### src/rtl/mem_arb_pkg.sv
// mem_arb_pkg: shared state type and constants for the memory arbiter
package mem_arb_pkg;
  typedef enum logic [1:0] {IDLE, BUSY_IF, BUSY_DM} arb_state_t;
  localparam int LAT_MAX = 3;
  localparam int PERF_W = 32;
endpackage

### src/rtl/mem_arbiter_if.sv
// mem_arbiter_if: pipeline IF/DM request ports, stalls, perf counters and memory-side bus
interface mem_arbiter_if #(
  parameter int AW = 7,
  parameter int DW = 32
);
  logic                           if_req;
  logic [AW-1:0]                  if_addr;
  logic                           if_gnt;
  logic                           if_valid;
  logic [DW-1:0]                  if_rdata;
  logic                           dm_req;
  logic                           dm_we;
  logic [AW-1:0]                  dm_addr;
  logic [DW-1:0]                  dm_wdata;
  logic                           dm_gnt;
  logic                           dm_valid;
  logic [DW-1:0]                  dm_rdata;
  logic                           mem_en;
  logic                           mem_we;
  logic [AW-1:0]                  mem_addr;
  logic [DW-1:0]                  mem_wdata;
  logic [DW-1:0]                  mem_rdata;
  logic                           stall_if;
  logic                           stall_mem;
  logic [mem_arb_pkg::PERF_W-1:0] perf_if_wait;
  logic [mem_arb_pkg::PERF_W-1:0] perf_dm_wait;
  modport slave (
    input  if_req, if_addr, dm_req, dm_we, dm_addr, dm_wdata, mem_rdata,
    output if_gnt, if_valid, if_rdata, dm_gnt, dm_valid, dm_rdata,
           mem_en, mem_we, mem_addr, mem_wdata, stall_if, stall_mem, perf_if_wait, perf_dm_wait
  );
  modport master (
    output if_req, if_addr, dm_req, dm_we, dm_addr, dm_wdata, mem_rdata,
    input  if_gnt, if_valid, if_rdata, dm_gnt, dm_valid, dm_rdata,
           mem_en, mem_we, mem_addr, mem_wdata, stall_if, stall_mem, perf_if_wait, perf_dm_wait
  );
endinterface

### src/rtl/mem_arb_perf.sv
// mem_arb_perf: two saturating wait-cycle counters, cleared only by reset
module mem_arb_perf import mem_arb_pkg::*; (
  input  logic              clk,
  input  logic              reset_n,
  input  logic              if_wait_i,
  input  logic              dm_wait_i,
  output logic [PERF_W-1:0] perf_if_wait_o,
  output logic [PERF_W-1:0] perf_dm_wait_o
);
  logic [PERF_W-1:0] if_q, if_d, dm_q, dm_d;
  // step on each waiting cycle, stick at all ones
  always_comb begin
    if_d = (if_wait_i && !(&if_q)) ? if_q + PERF_W'(1) : if_q;
    dm_d = (dm_wait_i && !(&dm_q)) ? dm_q + PERF_W'(1) : dm_q;
  end
  // counter registers
  always_ff @(posedge clk or negedge reset_n)
    if (!reset_n) begin
      if_q <= '0;
      dm_q <= '0;
    end else begin
      if_q <= if_d;
      dm_q <= dm_d;
    end
  assign perf_if_wait_o = if_q;
  assign perf_dm_wait_o = dm_q;
endmodule

### src/rtl/mem_arbiter.sv
// mem_arbiter: single-port memory shared by IF and DM, DM priority with IF anti-starvation; ARB_PERF_CNT_EN adds wait counters
module mem_arbiter import mem_arb_pkg::*; #(
  parameter int AW = 7,
  parameter int DW = 32,
  parameter int LAT = 1,
  parameter int STARVE_MAX = 4
) (
  input logic          clk,
  input logic          reset_n,
  mem_arbiter_if.slave bus
);
  localparam int SW = $clog2(STARVE_MAX + 1);
  localparam logic [SW-1:0] STARVE_TOP = SW'(STARVE_MAX);
  if (LAT < 1 || LAT > LAT_MAX) begin : g_bad_lat
    $error("mem_arbiter: LAT=%0d outside 1..%0d", LAT, LAT_MAX);
  end
  arb_state_t    state_q, state_d;
  logic [1:0]    lat_q, lat_d;
  logic [SW-1:0] starve_q, starve_d;
  logic [DW-1:0] if_rdata_q, if_rdata_d, dm_rdata_q, dm_rdata_d;
  logic          dm_we_q, dm_we_d;
  logic          if_win, dm_win, done;
  // arbitration in IDLE, latency countdown in BUSY, return path and stalls; reset forces every output low
  always_comb begin
    if_win = reset_n && state_q == IDLE && bus.if_req && (!bus.dm_req || starve_q == STARVE_TOP);
    dm_win = reset_n && state_q == IDLE && bus.dm_req && !if_win;
    done = state_q != IDLE && lat_q == 2'd1;
    state_d = if_win ? BUSY_IF : dm_win ? BUSY_DM : done ? IDLE : state_q;
    lat_d = (if_win || dm_win) ? 2'(LAT) : state_q != IDLE ? lat_q - 2'd1 : lat_q;
    starve_d = (!bus.if_req || if_win) ? '0 : (dm_win && starve_q != STARVE_TOP) ? starve_q + SW'(1) : starve_q;
    dm_we_d = dm_win ? bus.dm_we : dm_we_q;
    bus.if_valid = done && state_q == BUSY_IF;
    bus.dm_valid = done && state_q == BUSY_DM;
    if_rdata_d = bus.if_valid ? bus.mem_rdata : if_rdata_q;
    dm_rdata_d = bus.dm_valid ? (dm_we_q ? '0 : bus.mem_rdata) : dm_rdata_q;
    bus.if_rdata = if_rdata_d;
    bus.dm_rdata = dm_rdata_d;
    bus.if_gnt = if_win;
    bus.dm_gnt = dm_win;
    bus.mem_en = if_win || dm_win;
    bus.mem_we = dm_win && bus.dm_we;
    bus.mem_addr = dm_win ? bus.dm_addr : if_win ? bus.if_addr : AW'(0);
    bus.mem_wdata = (dm_win && bus.dm_we) ? bus.dm_wdata : '0;
    bus.stall_if = reset_n && bus.if_req && !bus.if_valid;
    bus.stall_mem = reset_n && bus.dm_req && !bus.dm_valid;
  end
  // state, latency counter, starvation counter and held read data; reset drops any access in flight
  always_ff @(posedge clk or negedge reset_n)
    if (!reset_n) begin
      state_q <= IDLE;
      lat_q <= '0;
      starve_q <= '0;
      if_rdata_q <= '0;
      dm_rdata_q <= '0;
      dm_we_q <= 1'b0;
    end else begin
      state_q <= state_d;
      lat_q <= lat_d;
      starve_q <= starve_d;
      if_rdata_q <= if_rdata_d;
      dm_rdata_q <= dm_rdata_d;
      dm_we_q <= dm_we_d;
    end
`ifdef ARB_PERF_CNT_EN
  mem_arb_perf u_perf (
    .clk            (clk),
    .reset_n        (reset_n),
    .if_wait_i      (bus.if_req && !if_win && state_q != BUSY_IF),
    .dm_wait_i      (bus.dm_req && !dm_win && state_q != BUSY_DM),
    .perf_if_wait_o (bus.perf_if_wait),
    .perf_dm_wait_o (bus.perf_dm_wait)
  );
`else
  assign bus.perf_if_wait = '0;
  assign bus.perf_dm_wait = '0;
`endif
  // a pending request keeps its address and write fields steady until granted
  assert property (@(posedge clk) disable iff (!reset_n)
    (bus.if_req && !bus.if_gnt) ##1 bus.if_req |-> $stable(bus.if_addr));
  assert property (@(posedge clk) disable iff (!reset_n)
    (bus.dm_req && !bus.dm_gnt) ##1 bus.dm_req |-> $stable({bus.dm_we, bus.dm_addr, bus.dm_wdata}));
endmodule

### src/flat_wrapper.sv
// flat-port wrapper written by rule: the top's interface ports become plain ports
module mem_arbiter_flat import mem_arb_pkg::*;
#(
  parameter int AW = 7,
  parameter int DW = 32,
  parameter int LAT = 1,
  parameter int STARVE_MAX = 4
)
  (clk, reset_n, bus_if_req, bus_if_addr, bus_dm_req, bus_dm_we, bus_dm_addr, bus_dm_wdata, bus_mem_rdata, bus_if_gnt, bus_if_valid, bus_if_rdata, bus_dm_gnt, bus_dm_valid, bus_dm_rdata, bus_mem_en, bus_mem_we, bus_mem_addr, bus_mem_wdata, bus_stall_if, bus_stall_mem, bus_perf_if_wait, bus_perf_dm_wait);
  mem_arbiter_if #(.AW(AW), .DW(DW)) bus_i ();
  input logic clk;
  input logic reset_n;
  input wire logic [$bits(bus_i.if_req)-1:0] bus_if_req;
  input wire logic [$bits(bus_i.if_addr)-1:0] bus_if_addr;
  input wire logic [$bits(bus_i.dm_req)-1:0] bus_dm_req;
  input wire logic [$bits(bus_i.dm_we)-1:0] bus_dm_we;
  input wire logic [$bits(bus_i.dm_addr)-1:0] bus_dm_addr;
  input wire logic [$bits(bus_i.dm_wdata)-1:0] bus_dm_wdata;
  input wire logic [$bits(bus_i.mem_rdata)-1:0] bus_mem_rdata;
  output wire logic [$bits(bus_i.if_gnt)-1:0] bus_if_gnt;
  output wire logic [$bits(bus_i.if_valid)-1:0] bus_if_valid;
  output wire logic [$bits(bus_i.if_rdata)-1:0] bus_if_rdata;
  output wire logic [$bits(bus_i.dm_gnt)-1:0] bus_dm_gnt;
  output wire logic [$bits(bus_i.dm_valid)-1:0] bus_dm_valid;
  output wire logic [$bits(bus_i.dm_rdata)-1:0] bus_dm_rdata;
  output wire logic [$bits(bus_i.mem_en)-1:0] bus_mem_en;
  output wire logic [$bits(bus_i.mem_we)-1:0] bus_mem_we;
  output wire logic [$bits(bus_i.mem_addr)-1:0] bus_mem_addr;
  output wire logic [$bits(bus_i.mem_wdata)-1:0] bus_mem_wdata;
  output wire logic [$bits(bus_i.stall_if)-1:0] bus_stall_if;
  output wire logic [$bits(bus_i.stall_mem)-1:0] bus_stall_mem;
  output wire logic [$bits(bus_i.perf_if_wait)-1:0] bus_perf_if_wait;
  output wire logic [$bits(bus_i.perf_dm_wait)-1:0] bus_perf_dm_wait;
  assign bus_i.if_req = bus_if_req;
  assign bus_i.if_addr = bus_if_addr;
  assign bus_i.dm_req = bus_dm_req;
  assign bus_i.dm_we = bus_dm_we;
  assign bus_i.dm_addr = bus_dm_addr;
  assign bus_i.dm_wdata = bus_dm_wdata;
  assign bus_i.mem_rdata = bus_mem_rdata;
  assign bus_if_gnt = bus_i.if_gnt;
  assign bus_if_valid = bus_i.if_valid;
  assign bus_if_rdata = bus_i.if_rdata;
  assign bus_dm_gnt = bus_i.dm_gnt;
  assign bus_dm_valid = bus_i.dm_valid;
  assign bus_dm_rdata = bus_i.dm_rdata;
  assign bus_mem_en = bus_i.mem_en;
  assign bus_mem_we = bus_i.mem_we;
  assign bus_mem_addr = bus_i.mem_addr;
  assign bus_mem_wdata = bus_i.mem_wdata;
  assign bus_stall_if = bus_i.stall_if;
  assign bus_stall_mem = bus_i.stall_mem;
  assign bus_perf_if_wait = bus_i.perf_if_wait;
  assign bus_perf_dm_wait = bus_i.perf_dm_wait;
  mem_arbiter #(.AW(AW), .DW(DW), .LAT(LAT), .STARVE_MAX(STARVE_MAX)) u_core (.clk(clk), .reset_n(reset_n), .bus(bus_i));
endmodule
### config.mk
export PLATFORM = asap7
export DESIGN_NAME = mem_arbiter_flat
export DESIGN_NICKNAME = d
export VERILOG_FILES = /design/src/rtl/mem_arb_pkg.sv /design/src/rtl/mem_arbiter_if.sv /design/src/rtl/mem_arb_perf.sv /design/src/rtl/mem_arbiter.sv /design/src/flat_wrapper.sv
export SDC_FILE = /design/constraint.sdc
export NUM_CORES = 1
export LEC_CHECK = 0
export BUFFER_PORTS_ARGS = -buffer_cell BUFx2_ASAP7_75t_R
export CAP_MARGIN = 10
export CORE_MARGIN = 0.75
export CORE_UTILIZATION = 46
export CORNER = WC
export DETAILED_ROUTE_END_ITERATION = 6
export PLACE_DENSITY_LB_ADDON = 0.1
export SYNTH_ARGS = -nofsm -noshare
export SYNTH_HDL_FRONTEND = slang
export SYNTH_SLANG_ARGS = --single-unit
### constraint.sdc
# times in ps, capacitances in fF
create_clock -name clk -period 410 [get_ports clk]
set_input_delay 20.5 -clock clk [delete_from_list [all_inputs] [get_ports clk]]
set_output_delay 20.5 -clock clk [all_outputs]
set_load 1 [all_outputs]
==> summary.md, run 1 <==
| Metric | Value |
|---|---|
| Status | finished, violations left |
| Failing checks | setup timing |
| Synthesized instance count | 431 |
| Die W | 12.7 um |
| Worst-path clk slew | 37 ps |
| Critical path arrival | 479 ps |
| TritonCTS Buffers | 9 |
| Synth area leaders | DFFASRHQNx1, OA21x2, BUFx2 |
| Final slew viol count | 0 |
| Worst slew pin tran | 181 ps |
| Total track usage | 0.116 |
| Final period utilization | 1.22 |
| Vias in the first global route | 5,171 |
| Startpoint Class | flop |
| Min Tclk post-route | 499 ps |
| FFs w/ async S/R, synth | 1.00 |
| Num ports | 258 |
| Synthesized flop and latch total | 72 |
| Commonest cells in the synthesized netlist | BUFx2, DFFASRHQNx1, OA21x2 |
| Sequential element share of the synthesized area | 0.473 |
| Skew final | 6.48 ps |
| Distinct cells, synth | 25 |
| Die height | 12.7 um |
| Slowest-stage cell, CP | DFFASRHQNx1 |
| H-tree lvl count | 3 |
| R2r worst-path depth | 10 |
| CTS Sinks | 72 |
| DRC | 0 |
| Reg2Reg Capture Point | u_core.state_q[1]$_DFFE_PN0P_ |
| RSZ-0062 raised after global routing | true |
| Clock Tree Root | BUFx4 |
| Mean routed wirelength per cell | 1.82 um |
| Final net count | 911 |
| Mapped cell area | 57.7 sq um |
| Total wire length | 1670 um |
| Layout area overhead | 58.7% |
| Post-DP HPWL | 1070 um |
| CP peak stage delay | 103 ps |
| Drt initial violations | 86 |
| Crit path cell chain | BUFx3, OR4x2, BUFx6f, BUFx12f, NAND2x1, OA21x2, BUFx2 |
| Pre-CTS WS | 9.06 ps |
| Ys Warns | 1 |
| Syn_area_per_cell | 0.134 sq um |
| CTS tree | built |
| Req. time, crit path | 390 ps |
| Reg2Reg Setup Slack | -23 ps |
| Final hold violation count | 0 |
| Largest net degree at the start of global routing | 59 |
| Hold Crit Class | in2async |
| Pre-antenna DRT Iters | 3 |
| CTS max path bufs | 2 |
| Layout cell share with drive strength beyond 1 | 0.579 |
| Global placer's final weighted congestion | 0.582 |
| Post-synth top flop | DFFASRHQNx1 |
| PD cells | 11,900 nW/um^2 |
| Relative slew slack | 0.435 |
| Post-DRT Antenna Nets | 0 |
| Number of placement rows | 41 |
| Worst setup margin | -89.1 ps |
| P_leak | 1140 nW |
| Setup Crit Path Kind | reg2out |
| Origin of the critical flop-to-flop path | u_core.state_q[0]$_DFFE_PN0P_ |
| Post-route setup TNS | -7787 ps |
| Yosys top cell area share | 0.473 |
| Most frequent cell after synthesis | BUFx2 |
| Final setup vio count | 113 |
| Post-synth top area cell | DFFASRHQNx1 |
| Ant. Diodes | 0 |
| Final Power | 1.09 mW |
| Vias | 5,514 |
| Starting Density | 0.467 |
| PortBufs | 193 |
| Clock Latency Late Sink | 91 ps |
| Fmax | 2000 MHz |
| First-pass GRT wire length | 2440 um |
| Max FO, Critical Path | 18 |
| Final core occ | 0.741 |
| Routed vias/inst | 6.03 |
| Total grt overflow | 0 |
| Max-Cap Viols | 0 |
| Core Area | 124 sq um |
| Die area | 161 sq um |
| Max IR drop VDD | 8.61 mV |
| Worst Setup End Kind | primary output |
==> worst max-delay path: cells and delay by family (launching register included) <==
family,cells,cell delay (ps)
buf+inv,4,141
compound gates,1,38
flops,1,103
simple gates,2,98
==> layer usage <==
metal	part of all wire	global-route usage	wire length (um)
M2	0.33	0.252	549
M3	0.47	0.225	791
M4	0.12	0.0398	200
M5	0.076	0.0570	126
M6	0	0	0
M7	0	0	0
==> flip-flops by register name, summed over array words and instances, names as in the netlist <==
| signal | cells |
|---|---|
| u_core.state_q | 2 |
| u_core.dm_we_q | 1 |
| u_core.starve_q | 3 |
| u_core.dm_rdata_q | 32 |
| u_core.lat_q | 2 |
| u_core.if_rdata_q | 32 |
==> where the power goes <==
group / internal (mW) / switching, mW / total (mW)
combinational: 0.388 / 0.264 / 0.653
clock: 0.0624 / 0.0589 / 0.121
sequential: 0.289 / 0.0310 / 0.320
==> what timing repair did <==
item / 4_1_cts / 5_1_grt
gates cloned: 8 / 9
hold buffers: 68 / 0
resized for setup: 122 / 56
setup buffers: 22 / 27
endpoints found under the setup margin: 111 / 113
pin swaps: 18 / 14
endpoints found under the hold margin: 131 / 0
==> stage by stage <==
stage          instance area, sq um  cells  hold slack [ps]
2_1_floorplan                  63.6    565            -7.75
3_3_place_gp                   74.3    765             65.3
3_5_place_dp                   74.3    765             64.9
4_1_cts                        86.2    879             1.36
5_1_grt                        91.6    915             4.18
6_report                       91.6    915             3.76
==> placed cells by master, fill, tap and decap left out, types with 2 or more instances in the layout <==
master,synthesis,layout
BUFx6f,4,19
BUFx12f,1,12
NOR2x1,5,5
BUFx4,1,10
DFFASRHQNx1,72,72
OAI21x1,2,2
BUFx10,0,2
BUFx8,0,2
AO21x1,41,41
NAND2x2,0,5
BUFx3,4,91
OR4x2,0,2
AND3x2,27,27
BUFx2,82,218
TIELOx1,1,64
AND4x2,3,3
INVx3,0,2
INVx1,45,43
NAND2x1,37,33
AND2x4,0,2
OA21x2,69,69
AND3x1,16,15
AND2x2,11,10
TIEHIx1,1,72
==> worst max path at each step <==
stage,from,to
floorplan,u_core.state_q[0]$_DFFE_PN0P_,u_core.dm_rdata_q[10]$_DFF_PN0_
global placement,u_core.state_q[1]$_DFFE_PN0P_,bus_if_rdata[12]
detailed placement,u_core.state_q[0]$_DFFE_PN0P_,u_core.starve_q[2]$_DFFE_PN0P_
CTS,u_core.state_q[0]$_DFFE_PN0P_,bus_if_rdata[4]
global route,u_core.state_q[0]$_DFFE_PN0P_,bus_if_rdata[3]
finish,u_core.state_q[0]$_DFFE_PN0P_,bus_if_rdata[2]
==> kinds of logic after synthesis <==
| family | after synthesis | synth area share |
|---|---|---|
| xor gates and xnor gates | 1 | 0.00278 |
| other | 2 | 0.00152 |
| buffers and inverters | 137 | 0.160 |
| DFF | 72 | 0.473 |
| and+or+nand+nor | 105 | 0.169 |
| AOI/OAI and AO/OA | 114 | 0.194 |
==> cell type report <==
| cell class | instances | area (sq um) |
|---|---|---|
| clock buffer | 13 | 1.68 |
| sequential | 72 | 27.3 |
| multi-input combinational | 222 | 22.0 |
| tap | 82 | 2.39 |
| timing repair buffer | 342 | 30.0 |
| fill | 634 | 32.1 |
| clock inverter | 3 | 0.248 |
| inverter | 45 | 2.08 |
| tie | 136 | 5.95 |
Power figures use the tool's default switching activity.
==> run 2, diff against run 1 <==
--- a/config.mk
+++ b/config.mk
@@ -12,6 +12,7 @@
 export CORNER = WC
 export DETAILED_ROUTE_END_ITERATION = 6
 export PLACE_DENSITY_LB_ADDON = 0.1
+export RECOVER_POWER = 50
 export SYNTH_ARGS = -nofsm -noshare
 export SYNTH_HDL_FRONTEND = slang
 export SYNTH_SLANG_ARGS = --single-unit
==> run 2 against run 1 <==
Compared with the run above:
- the flow finishes with violations (slew limit, setup timing)
- fmax stayed put
- flip-flop and latch count stayed put
- clock-buffer cell count stayed put
- non-clock buffer count stayed put
- largest power group unchanged
==> summary.md, run 2 (synthesized netlist as in run 1, its figures left out) <==
| Metric | Value |
|---|---|
| Worst-path clk slew | 37 ps |
| Area of the multi-input gates | 22.0 sq um |
| Max IR drop VDD | 8.61 mV |
| Global placer's final weighted congestion | 0.582 |
| PortBufs | 193 |
| Reg2Reg Capture Point | u_core.state_q[1]$_DFFE_PN0P_ |
| Final net count | 911 |
| Starting Density | 0.467 |
| Vias in the first global route | 5,171 |
| Hold Path Cell Cnt | 3 |
| Max-Cap Viols | 0 |
| RSZ-0062 raised after global routing | true |
| Top Family by Delay on Critical Path | buffers and inverters |
| Final setup vio count | 113 |
| CTS max path bufs | 2 |
| DRC | 0 |
| Clock Tree Root | BUFx4 |
| Fillers | 635 |
| CTS Sinks | 72 |
| Die area | 161 sq um |
| Total grt overflow | 0 |
| Leading registers by flop count | u_core.dm_rdata_q: 32 flops, u_core.if_rdata_q: 32 flops, u_core.starve_q: 3 flops |
| First-pass GRT wire length | 2440 um |
| Status | finished, violations left |
| Total wire length | 1670 um |
| Reg area | 27.3 sq um |
| Post-route setup TNS | -7790 ps |
| Crit path cell chain | BUFx3, OR4x2, BUFx6f, BUFx12f, NAND2x1, OA21x2, BUFx2 |
| Fmax | 2000 MHz |
| Die height | 12.7 um |
| Post-DRT Antenna Nets | 0 |
| Critical path arrival | 479 ps |
| H-tree lvl count | 3 |
| Slowest-stage cell, CP | DFFASRHQNx1 |
| Number of placement rows | 41 |
| Internal power | 0.739 mW |
| Hold-critical path endpoint | u_core.starve_q[1]$_DFFE_PN0P_ |
| Pre-antenna DRT Iters | 3 |
| Hold Crit Class | in2reg |
| Worst setup margin | -89.1 ps |
| Layout area overhead | 58.6% |
| Relative slew slack | -0.172 |
| Layout cell share with drive strength beyond 1 | 0.579 |
| Worst slew pin tran | 375 ps |
| Reg power frac | 0.292 |
| Final core occ | 0.740 |
| Most frequent cells in the layout | BUFx2, BUFx3, DFFASRHQNx1, TIEHIx1, OA21x2 |
| Final period utilization | 1.22 |
| Num ports | 258 |
| Routed vias/inst | 6.03 |
| Reg2Reg Setup Slack | -23 ps |
| Number of buffer and inverter stages on the critical path | 4 |
| Final slew viol count | 59 |
| Total track usage | 0.116 |
| Hold Startpoint | bus_dm_req |
| Power share of the clock group | 0.111 |
| Failing checks | slew limit, setup timing |
| Startpoint Class | flop |
| TritonCTS Buffers | 9 |
| Commonest non-fill, non-tap cell in the layout | BUFx2 |
| Clock Latency Late Sink | 91 ps |
| CTS tree | built |
| R2r worst-path depth | 10 |
| Die W | 12.7 um |
| Largest net degree at the start of global routing | 59 |
| Gate power share | 0.597 |
| Max FO, Critical Path | 18 |
| Pre-CTS WS | 9.06 ps |
| Drt initial violations | 86 |
| Post-DP HPWL | 1070 um |
| CP peak stage delay | 103 ps |
| Worst Setup End Kind | primary output |
| Min Tclk post-route | 499 ps |
| Final hold violation count | 0 |
| Core Area | 124 sq um |
| Sw power | 0.354 mW |
| Req. time, crit path | 390 ps |
| Origin of the critical flop-to-flop path | u_core.state_q[0]$_DFFE_PN0P_ |
| Ant. Diodes | 0 |
| Skew final | 6.48 ps |
| Vias | 5,515 |
| Setup Crit Path Kind | reg2out |
| Final Power | 1.09 mW |
| PD cells | 11,900 nW/um^2 |
| Sw Ratio | 0.323 |
| Mean routed wirelength per cell | 1.82 um |
| P_leak | 1140 nW |
-- run 2: cell types whose count changed in the layout (fill, tap and decap cells not counted) --
cell   delta
BUFx2     +2
BUFx3     -1
BUFx5     -1
-- run 2: power groups by stage --
stage	clock [mW]	combinational, mW	sequential [mW]
2_1_floorplan	0	0.322	0.323
3_3_place_gp	0	0.477	0.325
3_5_place_dp	0	0.481	0.326
4_1_cts	0.122	0.570	0.319
5_1_grt	0.127	0.681	0.324
6_report	0.121	0.653	0.320
-- run 2: final cells by class --
| cell class | instances | area share |
|---|---|---|
| inverter | 45 | 0.0228 |
| multi-input combinational | 222 | 0.240 |
| timing repair buffer | 342 | 0.327 |
| tie | 136 | 0.0649 |
| clock inverter | 3 | 0.00271 |
| sequential | 72 | 0.298 |
| clock buffer | 13 | 0.0183 |
| tap | 82 | 0.0261 |
-- run 2: stage by stage --
step,hold WS [ps],instance area (sq um),instances
after global routing,4.18,91.6,915
final,7.34,91.6,915
after detailed placement,64.9,74.3,765
after CTS,1.36,86.2,879
after floorplan,-7.75,63.6,565
after global placement,65.3,74.3,765
-- run 2: worst max-delay path by stage --
stage	from	to	slack [ps]	depth (start not counted)
after floorplan	u_core.state_q[0]$_DFFE_PN0P_	u_core.dm_rdata_q[10]$_DFF_PN0_	18	5
after global placement	u_core.state_q[1]$_DFFE_PN0P_	bus_if_rdata[12]	16	6
after detailed placement	u_core.state_q[0]$_DFFE_PN0P_	u_core.starve_q[2]$_DFFE_PN0P_	9	6
after CTS	u_core.state_q[0]$_DFFE_PN0P_	bus_if_rdata[4]	-77	6
after global routing	u_core.state_q[0]$_DFFE_PN0P_	bus_if_rdata[3]	-100	7
final	u_core.state_q[0]$_DFFE_PN0P_	bus_if_rdata[2]	-89	7
-- run 2: layer usage --
metal / up-vias / wire (um) / global-route usage
M2: 2816 / 548 / 0.252
M7: - / 0 / 0
M4: 185 / 201 / 0.0398
M1: 1993 / - / -
M3: 521 / 791 / 0.225
M6: 0 / 0 / 0
M5: 0 / 126 / 0.0570
-- run 2: tightest hold or removal path: cells and delay by family --
kind,cells,cell delay (ps)
buffers and inverters,1,37
AO/OA/AOI/OAI,1,34
AND/OR/NAND/NOR,1,34
-- run 2: what timing repair did --
item | CTS | global route
endpoints found under the hold margin | 131 | 0
hold buffers | 68 | 0
setup buffers | 22 | 27
pin swaps | 18 | 14
gates cloned | 8 | 9
gates resized for setup | 122 | 56
endpoints found under the setup margin | 111 | 113
==> run 3, diff against run 2 <==
--- a/config.mk
+++ b/config.mk
@@ -11,6 +11,7 @@
 export CORE_UTILIZATION = 46
 export CORNER = WC
 export DETAILED_ROUTE_END_ITERATION = 6
+export GPL_TIMING_DRIVEN = 0
 export PLACE_DENSITY_LB_ADDON = 0.1
 export RECOVER_POWER = 50
 export SYNTH_ARGS = -nofsm -noshare
==> run 3 against run 2 <==
Compared with the run above:
- the flow finishes with violations (hold timing, setup timing)
- routed wire length increased by 3.1%
- setup slack got worse by 2.4 ps
- sequential power increased by 2%
- via count increased by 3.3%
- fmax decreased by 0.49%
- largest cell class unchanged
- largest power group unchanged
==> summary.md, run 3 (synthesized netlist as in run 1, its figures left out) <==
| Metric | Value |
|---|---|
| CTS max path bufs | 2 |
| Startpoint Class | flop |
| Hold Crit Class | in2async |
| Num ports | 258 |
| Failing checks | hold timing, setup timing |
| Routed vias/inst | 5.83 |
| Final net count | 973 |
| Setup Crit Path Kind | reg2out |
| Largest net degree at the start of global routing | 29 |
| Final period utilization | 1.22 |
| Pre-antenna DRT Iters | 4 |
| Vias in the first global route | 5,398 |
| Number of placement rows | 41 |
| Max FO, Critical Path | 5 |
| PD cells | 11,300 nW/um^2 |
| DRC | 0 |
| Final slew viol count | 0 |
| Starting Density | 0.467 |
| Number of buffer and inverter stages on the critical path | 4 |
| Post-DRT Antenna Nets | 0 |
| Total track usage | 0.126 |
| Reg2Reg Capture Point | u_core.if_rdata_q[20]$_DFF_PN0_ |
| Post-route cell area | 97.3 sq um |
| Leading registers by flop count | u_core.dm_rdata_q: 32 flops, u_core.if_rdata_q: 32 flops, u_core.starve_q: 3 flops |
| Global placer's final weighted congestion | 0.597 |
| Layout cell share with drive strength beyond 1 | 0.623 |
| P_leak | 1320 nW |
| Fillers | 598 |
| Top Family by Delay on Critical Path | buffers and inverters |
| Hold_ws | -8.15 ps |
| Cell count along the critical path | 7 |
| Clock Latency Late Sink | 91 ps |
| CTS Sinks | 72 |
| Final Power | 1.10 mW |
| CTS tree | built |
| Fmax | 1990 MHz |
| Commonest non-fill, non-tap cell in the layout | BUFx2 |
| Layout area overhead | 68.5% |
| Skew final | 5.28 ps |
| Origin of the critical flop-to-flop path | u_core.state_q[1]$_DFFE_PN0P_ |
| Total grt overflow | 0 |
| PortBufs | 191 |
| Drt initial violations | 78 |
| Mean routed wirelength per cell | 1.76 um |
| Req. time, crit path | 390 ps |
| Die area | 161 sq um |
| Max-Cap Viols | 0 |
| Min Tclk post-route | 501 ps |
| Total wire length | 1720 um |
| Max IR drop VDD | 8.84 mV |
| H-tree lvl count | 3 |
| Status | finished, violations left |
| Critical path arrival | 481 ps |
| Die W | 12.7 um |
| Crit path cell chain | INVx1, OR4x1, BUFx6f, BUFx12f, NAND2x2, OA21x2, BUFx3 |
| Worst setup margin | -91.5 ps |
| Worst-path clk slew | 37 ps |
| First-pass GRT wire length | 2630 um |
| Setup crit end | bus_if_rdata[21] |
| R2r worst-path depth | 7 |
| Relative slew slack | 0.389 |
| Core Area | 124 sq um |
| Ant. Diodes | 0 |
| Placed Area | 80.6 sq um |
| Final setup vio count | 123 |
| Final hold violation count | 19 |
| Worst Setup End Kind | primary output |
| Vias | 5,697 |
| Post-DP HPWL | 1180 um |
| Reg2Reg Setup Slack | -9 ps |
| CP peak stage delay | 116 ps |
| RSZ-0062 raised after global routing | true |
| Die height | 12.7 um |
| Pre-CTS WS | -52.7 ps |
| Post-route setup TNS | -8255 ps |
| Clock Tree Root | BUFx4 |
| Slowest-stage cell, CP | DFFASRHQNx1 |
| Most frequent cells in the layout | BUFx2, BUFx3, DFFASRHQNx1, TIEHIx1, OA21x2 |
| CP startpoint | u_core.state_q[1]$_DFFE_PN0P_ |
| Worst slew pin tran | 196 ps |
| TritonCTS Buffers | 9 |
==> run 3: cell type report <==
cell class                 count  area [sq um]  area share
sequential                    72          27.3       0.280
tap                           82          2.39      0.0246
clock inverter                 5         0.481     0.00494
multi-input combinational    222          22.8       0.234
buffer                        88          8.18      0.0841
timing repair buffer         316          26.9       0.277
inverter                      45          2.07      0.0213
clock buffer                  11          1.27      0.0130
tie                          136          5.95      0.0611
==> run 3: worst reg2reg max path, stage by stage (launching register included) <==
cell and delay (ps):
DFFASRHQNx1 116, INVx1 31, OR4x1 77, BUFx6f 49
BUFx12f 36, NAND2x2 16, OA21x2 38, BUFx2 29
==> run 3: stage by stage <==
| step | cells | util | hold WS (ps) |
|---|---|---|---|
| floorplan | 565 | - | -7.75 |
| global placement | 838 | 0.646 | 64.7 |
| detailed placement | 840 | 0.651 | 38.7 |
| CTS | 956 | 0.755 | 0.382 |
| global route | 977 | 0.786 | -8.84 |
| finish | 977 | 0.786 | -8.15 |
==> run 3: worst min-delay path by stage <==
stage	to	slack (ps)
floorplan	u_core.dm_rdata_q[0]$_DFF_PN0_	-8
global placement	u_core.if_rdata_q[30]$_DFF_PN0_	65
detailed placement	u_core.dm_rdata_q[19]$_DFF_PN0_	39
CTS	u_core.dm_rdata_q[19]$_DFF_PN0_	0.4
global route	u_core.dm_rdata_q[19]$_DFF_PN0_	-9
finish	u_core.dm_rdata_q[19]$_DFF_PN0_	-8
==> run 3: power breakdown <==
part	internal, mW	total (mW)	switching (mW)	leakage (nW)
Combinational	0.395	0.660	0.264	1110
Sequential	0.289	0.328	0.0390	181
Clock	0.0495	0.110	0.0605	29.6
Total	0.733	1.10	0.364	1320
==> run 3: timing repair <==
action / CTS / global route
cloned: 9 / 3
hold endpoints to repair: 95 / 0
pin swaps: 34 / 23
setup endpoints to repair: 151 / 120
hold buffers: 64 / 0
resized for setup: 133 / 106
setup buffers: 28 / 28
==> run 3: per-layer routing <==
| layer | up-vias | part of all wire | routed length, um | global-route usage |
|---|---|---|---|---|
| M6 | 0 | 0 | 0 | 0 |
| M1 | 2117 | - | - | - |
| M2 | 2895 | 0.32 | 551 | 0.270 |
| M5 | 0 | 0.067 | 115 | 0.0559 |
| M3 | 501 | 0.50 | 866 | 0.254 |
| M7 | - | 0 | 0 | 0 |
| M4 | 184 | 0.11 | 185 | 0.0385 |
